The PDK used here is ASAP7 with modified .lib files: the timing, capacitance and power values were changed, while the .lef, .gds and wire RC files are unchanged. All results below are for the modified .lib, and differ from what the original PDK gives.

File: config.mk
export PLATFORM = asap7
export DESIGN_NAME = avalon_bus_arbiter_flat
export DESIGN_NICKNAME = d
export VERILOG_FILES = /design/src/rtl/avalon_bus_arbiter_pkg.sv /design/src/rtl/avalon_bus_arbiter_if.sv /design/src/rtl/avalon_bus_arbiter_arb_pick.sv /design/src/rtl/avalon_bus_arbiter.sv /design/src/flat_wrapper.sv
export SDC_FILE = /design/constraint.sdc
export NUM_CORES = 1
export LEC_CHECK = 0
export ABC_AREA = 1
export ABC_CLOCK_PERIOD_IN_PS = 1220
export BUFFER_PORTS_ARGS = -buffer_cell BUFx4_ASAP7_75t_R
export CAP_MARGIN = 20
export CORE_MARGIN = 1
export CORE_UTILIZATION = 45
export CORNER = WC
export CTS_CLUSTER_DIAMETER = 30
export DETAILED_ROUTE_END_ITERATION = 8
export PLACE_DENSITY = 0.8
export SLEW_MARGIN = 20
export SYNTH_ARGS = -nofsm -noshare
export SYNTH_HDL_FRONTEND = slang
export SYNTH_SLANG_ARGS = --single-unit
export WC_NLDM_LIB_FILES = /design/modified/asap7sc7p5t_AO_RVT_SS_nldm_211120.lib /design/modified/asap7sc7p5t_INVBUF_RVT_SS_nldm_220122.lib /design/modified/asap7sc7p5t_OA_RVT_SS_nldm_211120.lib /design/modified/asap7sc7p5t_SIMPLE_RVT_SS_nldm_211120.lib /design/modified/asap7sc7p5t_SEQ_RVT_SS_nldm_220123.lib
File: constraint.sdc
# times in ps, capacitances in fF
create_clock -name clk -period 1220 [get_ports clk]
set_input_delay 244 -clock clk [delete_from_list [all_inputs] [get_ports clk]]
set_output_delay 244 -clock clk [all_outputs]
set_load 3 [all_outputs]
File: src/rtl/avalon_bus_arbiter_pkg.sv
// Shared types and constants for the Avalon bus arbiter.
// Holds the FSM state enum, the owner encodings and the default widths.
package mips_bus_pkg;

    localparam int ADDR_W = 32;
    localparam int DATA_W = 32;

    localparam logic OWNER_IF = 1'b0;
    localparam logic OWNER_LS = 1'b1;

    typedef enum logic [1:0] {
        IDLE,
        BUSY,
        RESP
    } arb_state_t;

endpackage

File: src/rtl/avalon_bus_arbiter_if.sv
// Avalon-MM master port bundle between the arbiter and the bus pins.
// The master modport drives the command; the slave modport returns data and stall.
interface avalon_bus_arbiter_if #(
    parameter int ADDR_W = 32,
    parameter int DATA_W = 32
);
    logic [ADDR_W-1:0]   address;
    logic                read;
    logic                write;
    logic [DATA_W/8-1:0] byteenable;
    logic [DATA_W-1:0]   writedata;
    logic [DATA_W-1:0]   readdata;
    logic                waitrequest;

    modport master (
        output address, read, write, byteenable, writedata,
        input  readdata, waitrequest
    );

    modport slave (
        input  address, read, write, byteenable, writedata,
        output readdata, waitrequest
    );
endinterface

File: src/rtl/avalon_bus_arbiter_arb_pick.sv
// Combinational winner select between fetch and load/store.
// ARB_ROUND_ROBIN_EN: on a tie the requester other than owner wins; else load/store wins.
module arb_pick
    import mips_bus_pkg::*;
(
    input  logic if_req,
    input  logic ls_req,
`ifdef ARB_ROUND_ROBIN_EN
    input  logic owner,
`endif
    output logic gnt_vld,
    output logic gnt_ls
);

    // Pick a winner; a lone request always wins.
    always_comb begin
        gnt_vld = if_req | ls_req;
`ifdef ARB_ROUND_ROBIN_EN
        if (if_req && ls_req) begin
            gnt_ls = (owner == OWNER_IF);
        end else begin
            gnt_ls = ls_req;
        end
`else
        gnt_ls = ls_req;
`endif
    end

endmodule

File: src/rtl/avalon_bus_arbiter.sv
// Shares one Avalon-MM master between instruction fetch and load/store.
// ARB_ROUND_ROBIN_EN selects alternating grants on ties (default: load/store first).
module avalon_bus_arbiter
    import mips_bus_pkg::*;
#(
    parameter int ADDR_W = mips_bus_pkg::ADDR_W,
    parameter int DATA_W = mips_bus_pkg::DATA_W
) (
    input  logic                clk,
    input  logic                reset,

    input  logic                if_req,
    input  logic [ADDR_W-1:0]   if_addr,
    output logic                if_ack,
    output logic [DATA_W-1:0]   if_rdata,

    input  logic                ls_req,
    input  logic                ls_we,
    input  logic [ADDR_W-1:0]   ls_addr,
    input  logic [DATA_W-1:0]   ls_wdata,
    input  logic [DATA_W/8-1:0] ls_byteen,
    output logic                ls_ack,
    output logic [DATA_W-1:0]   ls_rdata,

    avalon_bus_arbiter_if.master bus,

    output logic                owner
);

    arb_state_t          state_q;
    logic [ADDR_W-1:0]   addr_q;
    logic [DATA_W-1:0]   wdata_q;
    logic [DATA_W/8-1:0] be_q;
    logic                read_q;
    logic                write_q;
    logic                if_ack_q;
    logic                ls_ack_q;
    logic [DATA_W-1:0]   if_rdata_q;
    logic [DATA_W-1:0]   ls_rdata_q;
    logic                owner_q;

    logic                gnt_vld;
    logic                gnt_ls;

    arb_pick u_pick (
        .if_req  (if_req),
        .ls_req  (ls_req),
`ifdef ARB_ROUND_ROBIN_EN
        .owner   (owner_q),
`endif
        .gnt_vld (gnt_vld),
        .gnt_ls  (gnt_ls)
    );

    // Access FSM: latch the winner's command, hold it through stalls, then ack.
    always_ff @(posedge clk) begin
        if (reset) begin
            state_q    <= IDLE;
            addr_q     <= '0;
            wdata_q    <= '0;
            be_q       <= '0;
            read_q     <= 1'b0;
            write_q    <= 1'b0;
            if_ack_q   <= 1'b0;
            ls_ack_q   <= 1'b0;
            if_rdata_q <= '0;
            ls_rdata_q <= '0;
            owner_q    <= OWNER_IF;
        end else begin
            unique case (state_q)
                IDLE: begin
                    if (gnt_vld) begin
                        state_q <= BUSY;
                        owner_q <= gnt_ls;
                        if (gnt_ls) begin
                            addr_q  <= ls_addr;
                            wdata_q <= ls_wdata;
                            be_q    <= ls_byteen;
                            read_q  <= ~ls_we;
                            write_q <= ls_we;
                        end else begin
                            addr_q  <= if_addr;
                            be_q    <= '1;
                            read_q  <= 1'b1;
                            write_q <= 1'b0;
                        end
                    end
                end
                BUSY: begin
                    if (!bus.waitrequest) begin
                        state_q <= RESP;
                        read_q  <= 1'b0;
                        write_q <= 1'b0;
                        if (owner_q == OWNER_LS) begin
                            ls_ack_q <= 1'b1;
                            if (read_q) ls_rdata_q <= bus.readdata;
                        end else begin
                            if_ack_q <= 1'b1;
                            if (read_q) if_rdata_q <= bus.readdata;
                        end
                    end
                end
                RESP: begin
                    state_q  <= IDLE;
                    if_ack_q <= 1'b0;
                    ls_ack_q <= 1'b0;
                end
                default: begin
                    state_q <= IDLE;
                end
            endcase
        end
    end

    assign bus.address    = addr_q;
    assign bus.read       = read_q;
    assign bus.write      = write_q;
    assign bus.byteenable = be_q;
    assign bus.writedata  = wdata_q;

    assign if_ack   = if_ack_q;
    assign ls_ack   = ls_ack_q;
    assign if_rdata = if_rdata_q;
    assign ls_rdata = ls_rdata_q;
    assign owner    = owner_q;

endmodule
File: src/flat_wrapper.sv
// flat-port wrapper written by rule: the top's interface ports become plain ports
module avalon_bus_arbiter_flat import mips_bus_pkg::*;
#(
    parameter int ADDR_W = mips_bus_pkg::ADDR_W,
    parameter int DATA_W = mips_bus_pkg::DATA_W
)
  (clk, reset, if_req, if_addr, if_ack, if_rdata, ls_req, ls_we, ls_addr, ls_wdata, ls_byteen, ls_ack, ls_rdata, owner, bus_address, bus_read, bus_write, bus_byteenable, bus_writedata, bus_readdata, bus_waitrequest);
  avalon_bus_arbiter_if #(.ADDR_W(ADDR_W), .DATA_W(DATA_W)) bus_i ();
  input  logic clk;
  input  logic reset;
  input  logic if_req;
  input  logic [ADDR_W-1:0] if_addr;
  output logic if_ack;
  output logic [DATA_W-1:0] if_rdata;
  input  logic ls_req;
  input  logic ls_we;
  input  logic [ADDR_W-1:0] ls_addr;
  input  logic [DATA_W-1:0] ls_wdata;
  input  logic [DATA_W/8-1:0] ls_byteen;
  output logic ls_ack;
  output logic [DATA_W-1:0] ls_rdata;
  output logic owner;
  output wire logic [$bits(bus_i.address)-1:0] bus_address;
  output wire logic [$bits(bus_i.read)-1:0] bus_read;
  output wire logic [$bits(bus_i.write)-1:0] bus_write;
  output wire logic [$bits(bus_i.byteenable)-1:0] bus_byteenable;
  output wire logic [$bits(bus_i.writedata)-1:0] bus_writedata;
  input wire logic [$bits(bus_i.readdata)-1:0] bus_readdata;
  input wire logic [$bits(bus_i.waitrequest)-1:0] bus_waitrequest;
  assign bus_address = bus_i.address;
  assign bus_read = bus_i.read;
  assign bus_write = bus_i.write;
  assign bus_byteenable = bus_i.byteenable;
  assign bus_writedata = bus_i.writedata;
  assign bus_i.readdata = bus_readdata;
  assign bus_i.waitrequest = bus_waitrequest;
  avalon_bus_arbiter #(.ADDR_W(ADDR_W), .DATA_W(DATA_W)) u_core (.clk(clk), .reset(reset), .if_req(if_req), .if_addr(if_addr), .if_ack(if_ack), .if_rdata(if_rdata), .ls_req(ls_req), .ls_we(ls_we), .ls_addr(ls_addr), .ls_wdata(ls_wdata), .ls_byteen(ls_byteen), .ls_ack(ls_ack), .ls_rdata(ls_rdata), .bus(bus_i), .owner(owner));
endmodule
File: asap7_excerpts/config.mk
# Excerpt of asap7/config.mk
# A value set with ?= is a default, which the design's own settings replace.
export DONT_USE_CELLS          = *x1p*_ASAP7* *xp*_ASAP7*
export DONT_USE_CELLS          += SDF* ICG*
export IO_PLACER_H             ?= M4
export IO_PLACER_V             ?= M5
export MIN_ROUTING_LAYER       ?= M2
export MIN_CLK_ROUTING_LAYER   ?= M4
export MAX_ROUTING_LAYER       ?= M7
File: asap7_excerpts/tech.lef
# Excerpt of asap7/lef/asap7_tech_1x_201209.lef
LAYER M2
  TYPE ROUTING ;
  DIRECTION HORIZONTAL ;
  WIDTH 0.018 ;
  PITCH 0.045 0.036 ;
END M2
LAYER M3
  TYPE ROUTING ;
  DIRECTION VERTICAL ;
  PITCH 0.036 ;
  WIDTH 0.018 ;
END M3
LAYER M4
  TYPE ROUTING ;
  DIRECTION HORIZONTAL ;
  PITCH 0.048 ;
  WIDTH 0.024 ;
END M4
LAYER M5
  TYPE ROUTING ;
  DIRECTION VERTICAL ;
  PITCH 0.048 ;
  WIDTH 0.024 ;
END M5
LAYER M6
  TYPE ROUTING ;
  DIRECTION HORIZONTAL ;
  PITCH 0.064 ;
  WIDTH 0.032 ;
END M6
LAYER M7
  TYPE ROUTING ;
  DIRECTION VERTICAL ;
  PITCH 0.064 ;
  WIDTH 0.032 ;
  TYPE ROUTING ;
  DIRECTION VERTICAL ;
END M7
# Excerpt of asap7/lef/asap7sc7p5t_28_R_1x_220121a.lef
SITE asap7sc7p5t
  CLASS CORE ;
  SIZE 0.054 BY 0.270 ;
END asap7sc7p5t
File: asap7_excerpts/setRC.tcl
# Excerpt of asap7/setRC.tcl
# Resistance in kohm and capacitance in fF, per um of wire. Final timing uses extracted values instead.
set_layer_rc -layer M2 -resistance 4.62311E-02 -capacitance 1.84542E-01
set_layer_rc -layer M3 -resistance 3.63251E-02 -capacitance 1.53955E-01
set_layer_rc -layer M4 -resistance 2.03083E-02 -capacitance 1.89434E-01
set_layer_rc -layer M5 -resistance 1.93005E-02 -capacitance 1.71593E-01
set_layer_rc -layer M6 -resistance 1.18619E-02 -capacitance 1.76146E-01
set_layer_rc -layer M7 -resistance 1.25311E-02 -capacitance 1.47030E-01
set_wire_rc -signal -resistance 3.23151E-02 -capacitance 1.73323E-01
set_wire_rc -clock -resistance 5.13971E-02 -capacitance 1.44549E-01
File: asap7_excerpts/modified/cells.lib
/* modified .lib: these are not the original PDK's values */
/* An excerpt, not the whole library; the values are the modified ones that the flow read. Cells:
   for some kinds of gate, the type with the most total area after synthesis. It also covers part of
   the worst setup path after synthesis. Delay tables are given for some arcs of that path, cut to
   the rows and columns near its slews and loads. Further tables are examples, with their first few
   index points only. Units and nominal conditions, the same in each file, are given once. Other
   cells, attributes and tables are omitted. */
/* /design/modified/asap7sc7p5t_AO_RVT_SS_nldm_211120.lib (modified) */
library (asap7sc7p5t_AO_RVT_SS_nldm_211120) {
  delay_model : table_lookup;
  capacitive_load_unit (1,ff);
  leakage_power_unit : "1pW";
  time_unit : "1ps";
  voltage_unit : "1V";
  nom_voltage : 0.63;
  lu_table_template (delay_template_7x7_x1) {
    variable_1 : input_net_transition;
    variable_2 : total_output_net_capacitance;
  }
  cell (AOI21x1_ASAP7_75t_R) {
    area : 0.11664;
    leakage_power () {
      value : 1248.05;
    }
    pin (Y) {
      direction : output;
      function : "(!A1 * !B) + (!A2 * !B)";
      timing () {
        related_pin : "A1";
        timing_sense : negative_unate;
        timing_type : combinational;
        cell_rise (delay_template_7x7_x1) {
          index_1 ("5, 10");
          index_2 ("0.36, 0.72, 1.44");
          values ( \
            "13.8512, 16.6781, 22.1212", \
            "15.2184, 18.0659, 23.5878" \
          );
        }
      }
    }
    pin (A1) {
      direction : input;
      capacitance : 1.18387;
      rise_capacitance : 1.17393;
      fall_capacitance : 1.18387;
    }
    pin (A2) {
      direction : input;
      capacitance : 1.01815;
      rise_capacitance : 1.01815;
      fall_capacitance : 1.01557;
    }
    pin (B) {
      direction : input;
      capacitance : 1.2263;
      rise_capacitance : 1.2263;
      fall_capacitance : 1.22388;
    }
  }
}
/* /design/modified/asap7sc7p5t_INVBUF_RVT_SS_nldm_220122.lib (modified) */
library (asap7sc7p5t_INVBUF_RVT_SS_nldm_211120) {
  lu_table_template (delay_template_7x7_x1) {
    variable_1 : input_net_transition;
    variable_2 : total_output_net_capacitance;
  }
  cell (BUFx2_ASAP7_75t_R) {
    area : 0.0729;
    leakage_power () {
      value : 1489.86;
    }
    pin (Y) {
      direction : output;
      function : "A";
      timing () {
        related_pin : "A";
        timing_sense : positive_unate;
        timing_type : combinational;
        cell_rise (delay_template_7x7_x1) {
          index_1 ("80, 160");
          index_2 ("11.52, 23.04");
          values ( \
            "83.3056, 121.301", \
            "98.3001, 136.288" \
          );
        }
      }
    }
    pin (A) {
      direction : input;
      capacitance : 0.653385;
      rise_capacitance : 0.653385;
      fall_capacitance : 0.653224;
    }
  }
  cell (INVx1_ASAP7_75t_R) {
    area : 0.04374;
    leakage_power () {
      value : 622.299;
    }
    pin (Y) {
      direction : output;
      function : "!A";
    }
    pin (A) {
      direction : input;
      capacitance : 0.555615;
      rise_capacitance : 0.555615;
      fall_capacitance : 0.554988;
    }
  }
  cell (INVx2_ASAP7_75t_R) {
    area : 0.05832;
    pin (Y) {
      direction : output;
      function : "!A";
      timing () {
        related_pin : "A";
        timing_sense : negative_unate;
        timing_type : combinational;
        cell_rise (delay_template_7x7_x1) {
          index_1 ("20, 40, 80");
          index_2 ("5.76, 11.52");
          values ( \
            "51.317, 84.1746", \
            "64.7345, 97.5577", \
            "87.8947, 125.186" \
          );
        }
      }
    }
    pin (A) {
      direction : input;
      capacitance : 1.06499;
      rise_capacitance : 1.06499;
      fall_capacitance : 1.06334;
    }
  }
}
/* /design/modified/asap7sc7p5t_SIMPLE_RVT_SS_nldm_211120.lib (modified) */
library (asap7sc7p5t_SIMPLE_RVT_SS_nldm_211120) {
  lu_table_template (delay_template_7x7_x1) {
    variable_1 : input_net_transition;
    variable_2 : total_output_net_capacitance;
  }
  power_lut_template (power_template_7x7_x1) {
    variable_1 : input_transition_time;
    variable_2 : total_output_net_capacitance;
  }
  cell (AND2x2_ASAP7_75t_R) {
    area : 0.08748;
    leakage_power () {
      value : 1851.94;
    }
    pin (Y) {
      direction : output;
      function : "(A * B)";
      timing () {
        related_pin : "A";
        timing_sense : positive_unate;
        timing_type : combinational;
        cell_rise (delay_template_7x7_x1) {
          index_1 ("5, 10, 20");
          index_2 ("1.44, 2.88, 5.76");
          values ( \
            "33.9979, 40.8149, 52.8216", \
            "35.7112, 42.5248, 54.5399", \
            "38.8585, 45.6509, 57.6623" \
          );
        }
      }
    }
    pin (A) {
      direction : input;
      capacitance : 0.501196;
      rise_capacitance : 0.501196;
      fall_capacitance : 0.489612;
    }
    pin (B) {
      direction : input;
      capacitance : 0.549235;
      rise_capacitance : 0.548675;
      fall_capacitance : 0.549235;
    }
  }
  cell (NAND3x1_ASAP7_75t_R) {
    area : 0.16038;
    leakage_power () {
      value : 643.174;
    }
    pin (Y) {
      direction : output;
      function : "(!A) + (!B) + (!C)";
      timing () {
        related_pin : "A";
        timing_sense : negative_unate;
        timing_type : combinational;
        cell_rise (delay_template_7x7_x1) {
          index_1 ("5, 10, 20");
          index_2 ("0.72, 1.44, 2.88");
          values ( \
            "15.1053, 20.4899, 30.4588", \
            "16.6581, 21.9509, 32.2301", \
            "20.3121, 25.4948, 35.6944" \
          );
        }
      }
      internal_power () {
        related_pin : "C";
        rise_power (power_template_7x7_x1) {
          index_1 ("5, 10");
          index_2 ("0.72, 1.44, 2.88");
          values ( \
            "0.262617, 0.262864, 0.26306", \
            "0.260258, 0.260464, 0.260958" \
          );
        }
      }
    }
    pin (A) {
      direction : input;
      capacitance : 1.24146;
      rise_capacitance : 1.24033;
      fall_capacitance : 1.24146;
    }
    pin (B) {
      direction : input;
      capacitance : 1.20624;
      rise_capacitance : 1.20624;
      fall_capacitance : 1.16108;
    }
    pin (C) {
      direction : input;
      capacitance : 1.15286;
      rise_capacitance : 1.15286;
      fall_capacitance : 1.09885;
    }
  }
  cell (NOR2x1_ASAP7_75t_R) {
    area : 0.08748;
    leakage_power () {
      value : 1190.23;
    }
    pin (Y) {
      direction : output;
      function : "(!A * !B)";
      timing () {
        related_pin : "A";
        timing_sense : negative_unate;
        timing_type : combinational;
        cell_rise (delay_template_7x7_x1) {
          index_1 ("5, 10, 20");
          index_2 ("0.72, 1.44, 2.88");
          values ( \
            "17.152, 22.8716, 34.186", \
            "19.1595, 24.9215, 36.2824", \
            "22.6347, 28.4398, 39.8698" \
          );
        }
      }
      internal_power () {
        related_pin : "B";
        rise_power (power_template_7x7_x1) {
          index_1 ("5, 10, 20");
          index_2 ("0.72, 1.44, 2.88");
          values ( \
            "0.119972, 0.121718, 0.122677", \
            "0.116756, 0.11885, 0.120602", \
            "0.114161, 0.115864, 0.11848" \
          );
        }
      }
    }
    pin (A) {
      direction : input;
      capacitance : 0.996617;
      rise_capacitance : 0.967878;
      fall_capacitance : 0.996617;
    }
    pin (B) {
      direction : input;
      capacitance : 1.01299;
      rise_capacitance : 1.01299;
      fall_capacitance : 1.01117;
    }
  }
  cell (OR2x2_ASAP7_75t_R) {
    area : 0.08748;
    leakage_power () {
      value : 1274.9;
    }
    pin (Y) {
      direction : output;
      function : "(A) + (B)";
      timing () {
        related_pin : "A";
        timing_sense : positive_unate;
        timing_type : combinational;
        cell_rise (delay_template_7x7_x1) {
          index_1 ("5, 10, 20");
          index_2 ("1.44, 2.88, 5.76");
          values ( \
            "27.8299, 33.4908, 43.7365", \
            "29.8389, 35.4944, 45.7723", \
            "33.6455, 39.2864, 49.5396" \
          );
        }
      }
    }
    pin (A) {
      direction : input;
      capacitance : 0.449382;
      rise_capacitance : 0.441411;
      fall_capacitance : 0.449382;
    }
    pin (B) {
      direction : input;
      capacitance : 0.46248;
      rise_capacitance : 0.46248;
      fall_capacitance : 0.461524;
    }
  }
}
/* /design/modified/asap7sc7p5t_SEQ_RVT_SS_nldm_220123.lib (modified) */
library (asap7sc7p5t_SEQ_RVT_SS_nldm_220123) {
  lu_table_template (delay_template_7x7) {
    variable_1 : input_net_transition;
    variable_2 : total_output_net_capacitance;
  }
  power_lut_template (passive_power_template_7x1) {
    variable_1 : input_transition_time;
  }
  cell (DFFHQNx1_ASAP7_75t_R) {
    area : 0.2916;
    leakage_power () {
      value : 2770.45;
    }
    pin (QN) {
      direction : output;
      function : "IQN";
      timing () {
        related_pin : "CLK";
        timing_sense : non_unate;
        timing_type : rising_edge;
        cell_fall (delay_template_7x7) {
          index_1 ("5, 10");
          index_2 ("2.88, 5.76, 11.52");
          values ( \
            "90.3294, 109.369, 140.568", \
            "92.1511, 111.196, 142.39" \
          );
        }
      }
    }
    pin (CLK) {
      direction : input;
      capacitance : 0.540432;
      rise_capacitance : 0.540346;
      fall_capacitance : 0.540432;
      internal_power () {
        when : "(!D * !QN)";
        fall_power (passive_power_template_7x1) {
          index_1 ("5, 10");
          values ( \
            "0.333963, 0.332407" \
          );
        }
      }
    }
    pin (D) {
      direction : input;
      capacitance : 0.634918;
      rise_capacitance : 0.634918;
      fall_capacitance : 0.627575;
    }
    ff (IQN,IQNN) {
      clocked_on : "CLK";
      next_state : "!D";
    }
  }
}
# results with the modified .lib
* The excerpt's cells in the synthesized netlist
Instances and area:
- DFFHQNx1 | count 139, area 40.532 um^2
- NAND3x1 | count 65, area 10.425 um^2
- NOR2x1 | count 98, area 8.573 um^2
- AOI21x1 | count 69, area 8.048 um^2
- INVx1 | count 143, area 6.255 um^2
- AND2x2 | count 33, area 2.887 um^2
- BUFx2 | count 29, area 2.114 um^2
- INVx2 | count 2, area 0.117 um^2
- OR2x2 | count 1, area 0.087 um^2
- other types (16) | count 212, area 24.319 um^2
- all cells | count 791, area 103.358 um^2

* Cell delays on the worst setup path before layout
No wires, ideal clock.
Launch: path type reg-to-output, clock arrival at the launching flip-flop 0.0 ps
Arc by arc:
- DFFHQNx1 | timing arc CLK->QN, transitions rise->fall, input transition 0.0 ps, load capacitance 3.10 fF, arc delay 90.0 ps
- INVx2 | timing arc A->Y, transitions fall->rise, input transition 57.0 ps, load capacitance 8.95 fF, arc delay 93.8 ps
- BUFx2 | timing arc A->Y, transitions rise->rise, input transition 130.9 ps, load capacitance 13.86 fF, arc delay 100.6 ps
At the end point: arrival time 284.4 ps, data required time 976.0 ps, path slack 691.6 ps

# results with the modified .lib
==> run_results.csv <==
group,metric,value,unit
die,die-area,294,um2
worst_hold_path,holdCritPathClass,"flop to flop",
power,clock_power_share,41.9,%
setup_path,cp_data_required_time,976,ps
routing,via_per_inst,6.10,
power,power_leakage,1500,nW
die,fp.coreArea,225,um2
clock_tree,cts_repair_resizes,0,
die,floorplan.initialDensity,46.0,%
power,power.sequential.fraction,34.6,%
final_layout,post-route-util,61.9,%
final_layout,final_area,139,um2
sta,achievable-frequency,1.48,GHz
setup_path,cp-end-kind,"output pin",
power,p_sw,0.0953,mW
setup_path,setup.worst_path.start_class,"flop",
die,fp.dieW,17.2,um
clock_tree,clockBufferDepth,2,
grt,grt_overflow_total,0,
job,cap_viol_max_count,0,
power,power.density_cell_area,1860,nW/um2
sta,clock-skew-final,10.2,ps
clock_tree,clock_pin_slew_on_the_worst_setup_and_hold_paths,30,ps
clock_tree,hold_buffers,0,
clock_tree,clk_latency,142,ps
routing,drtIter0Drc,144,
setup_path,crit_type,"flop to output pin",
die,fp.dieH,17.2,um
synth,syn_avg_cell_area,0.131,um2
clock_tree,cts_h_tree_depth,4,
sta,finalSetupViolCount,0,
placement,detailedPlacementHpwl,1.63,mm
synth,synthCells,791,
routing,wl,2.18,mm
synth,yosys.cell_types.count,25,
grt,maximum_number_of_pins_on_one_net_before_global_route_repair,85,
clock_tree,cts_root_buffer,"BUFx4_ASAP7_75t_R",
placement,port_buf_inserts,274,
clock_tree,tritoncts,"done",
power,vdd.ir_drop.worst,0.843,mV
routing,detailroute.via_count,7169,
power,cell_internal_pwr,0.162,mW
synth,yosys_warnings,1,
sta,grt_setup_unrepaired,"no",
sta,final.period_utilization,55.5,%
final_layout,num_antenna_cells,0,
clock_tree,clkSinkCount,139,
synth,synth.cell_area,103,um2
final_layout,design.final.nets,1190,
sta,max_slew.worst_pin.slew,271,ps
synth,synth_fp_nets,929,
routing,post-route-drc-count,0,
clock_tree,tritoncts.num_buffers,17,
placement,placement.cell_area,130,um2
final_layout,fillerInstances,1154,
clock_tree,post_cts.repair.setup_buffers,0,
grt,global_route_wire_length_before_repair,3.45,mm
sta,finalSetupTns,0,ps
sta,slew-limit-headroom,15.3,%
die,io_pins,275,
routing,final_antenna_net_count,0,
sta,layout_min_cycle_time,677,ps
power,netSwitchingFraction,36.8,%
final_layout,syn2layout_area_growth,34.4,%
routing,detailedRoute.firstPassIterationCount,4,
sta,hold_viol,0,
synth,synth.yosys.seq_area_share,39.2,%
placement,gpl.final_weighted_congestion,0.556,
setup_path,critPathArrivalTime,433,ps
grt,groute.usage.overall,9.05,%
synth,postSynthRegisterBits,139,
sta,finalMaxSlewViolations,0,
routing,wire_per_inst,1.86,um
status,status,"complete, no violations",
power,comb_power_share,23.5,%
die,std_cell_rows,55,
setup_path,critPathMaxFanout,13,
grt,grt_pass1_vias,6845,
final_layout,final_layout_size_suffix_gt1_share,35.6,%
-- layer usage --
layer,share of wire (%),wire (um),track usage (%)
M3,42,925,15.4
M2,39,855,19.8
M7,0,0,0
M6,0,0,0
M5,4.7,102,3.15
M4,14,298,6.65
-- worst max-delay path, stage by stage (launching register included) --
cell                  delay (ps)
DFFHQNx1_ASAP7_75t_R         106
INVx4_ASAP7_75t_R            104
BUFx4_ASAP7_75t_R             81
-- power groups by stage --
| stage | clock [mW] | combinational (mW) | sequential (mW) |
|---|---|---|---|
| 3_3_place_gp | 0 | 0.0590 | 0.0924 |
| 2_1_floorplan | 0 | 0.0386 | 0.0918 |
| 3_5_place_dp | 0 | 0.0593 | 0.0923 |
| 5_1_grt | 0.113 | 0.0639 | 0.0900 |
| 6_report | 0.108 | 0.0608 | 0.0896 |
| 4_1_cts | 0.110 | 0.0595 | 0.0897 |
-- sequential cells by signal, indices dropped and copies added, names as in the netlist, 2 cells and up --
register and flops:
u_core.ls_rdata 32, u_core.bus.writedata 32, u_core.bus.address 32, u_core.state_q 2, u_core.if_rdata 32, u_core.bus.byteenable 4
-- final timing paths --
path                                              start                                     to  slack [ps]  cells after the start
setup / recovery           u_core.bus.read$_SDFFE_PP0P_                               bus_read         543                      2
setup reg to reg         u_core.state_q[0]$_SDFFE_PP0P_    u_core.bus.address[22]$_SDFFE_PP0P_         638                      5
hold / removal    u_core.bus.writedata[10]$_SDFFE_PP0P_  u_core.bus.writedata[10]$_SDFFE_PP0P_          92                      1
hold reg to reg   u_core.bus.writedata[10]$_SDFFE_PP0P_  u_core.bus.writedata[10]$_SDFFE_PP0P_          92                      1
-- final cells by class --
type	count	area (um2)	share of cell area [%]
Sequential cell	139	40.5	29.2
Multi-Input combinational cell	451	50.5	36.3
Inverter	148	6.68	4.81
Clock inverter	12	2.93	2.11
Tap cell	110	3.21	2.31
Timing Repair Buffer	295	31.0	22.3
Clock buffer	20	4.16	2.99
-- layout by cell type (no fill, tap or decap), types with 2 or more instances in the layout --
| master | Yosys | layout |
|---|---|---|
| BUFx3_ASAP7_75t_R | 8 | 2 |
| AOI21x1_ASAP7_75t_R | 69 | 69 |
| NAND3x1_ASAP7_75t_R | 65 | 65 |
| INVx1_ASAP7_75t_R | 143 | 142 |
| AND2x2_ASAP7_75t_R | 33 | 33 |
| NOR2x1_ASAP7_75t_R | 98 | 98 |
| NAND3x2_ASAP7_75t_R | 2 | 2 |
| AOI211x1_ASAP7_75t_R | 32 | 32 |
| AO21x1_ASAP7_75t_R | 67 | 67 |
| NAND2x2_ASAP7_75t_R | 4 | 4 |
| BUFx4_ASAP7_75t_R | 0 | 274 |
| INVx3_ASAP7_75t_R | 1 | 4 |
| BUFx12f_ASAP7_75t_R | 6 | 3 |
| CKINVDCx6p67_ASAP7_75t_R | 0 | 2 |
| INVx4_ASAP7_75t_R | 1 | 3 |
| DFFHQNx1_ASAP7_75t_R | 139 | 139 |
| CKINVDCx5p33_ASAP7_75t_R | 0 | 3 |
| NAND2x1_ASAP7_75t_R | 69 | 69 |
| BUFx6f_ASAP7_75t_R | 6 | 6 |
| NOR2x2_ASAP7_75t_R | 5 | 5 |
| AOI221x1_ASAP7_75t_R | 4 | 4 |
| BUFx2_ASAP7_75t_R | 29 | 8 |
| CKINVDCx8_ASAP7_75t_R | 0 | 3 |
| BUFx10_ASAP7_75t_R | 0 | 17 |
| INVx2_ASAP7_75t_R | 2 | 2 |
-- cell usage after synthesis (all sizes together) --
cell | instances | share of area, %
AND2 | 34 | 2.9
AOI211 | 32 | 5.4
OR2 | 1 | 0.085
AOI221 | 4 | 0.79
NOR2 | 103 | 9.0
BUF | 53 | 5.5
INV | 148 | 6.4
NAND2 | 73 | 6.4
AOI21 | 69 | 7.8
AND3 | 1 | 0.085
AO21 | 67 | 5.7
NAND3 | 67 | 11
DFFHQN | 139 | 39
-- per-stage QoR --
step | power [mW] | hold slack, ps | setup slack (ps) | cells
final | 0.259 | 91.6 | 543 | 1175
after global routing | 0.267 | 96.0 | 522 | 1175
after CTS | 0.259 | 93.2 | 538 | 1165
after detailed placement | 0.152 | 91.8 | 453 | 1133
after global placement | 0.151 | 92.1 | 464 | 1133
after floorplan | 0.130 | 89.3 | 692 | 791
-- cell families after synthesis --
logic type	share of synthesized area [%]
flops	39.2
simple gates	29.2
compound gates	19.7
buf+inv	12.0
(Power assumes the default switching activity.)
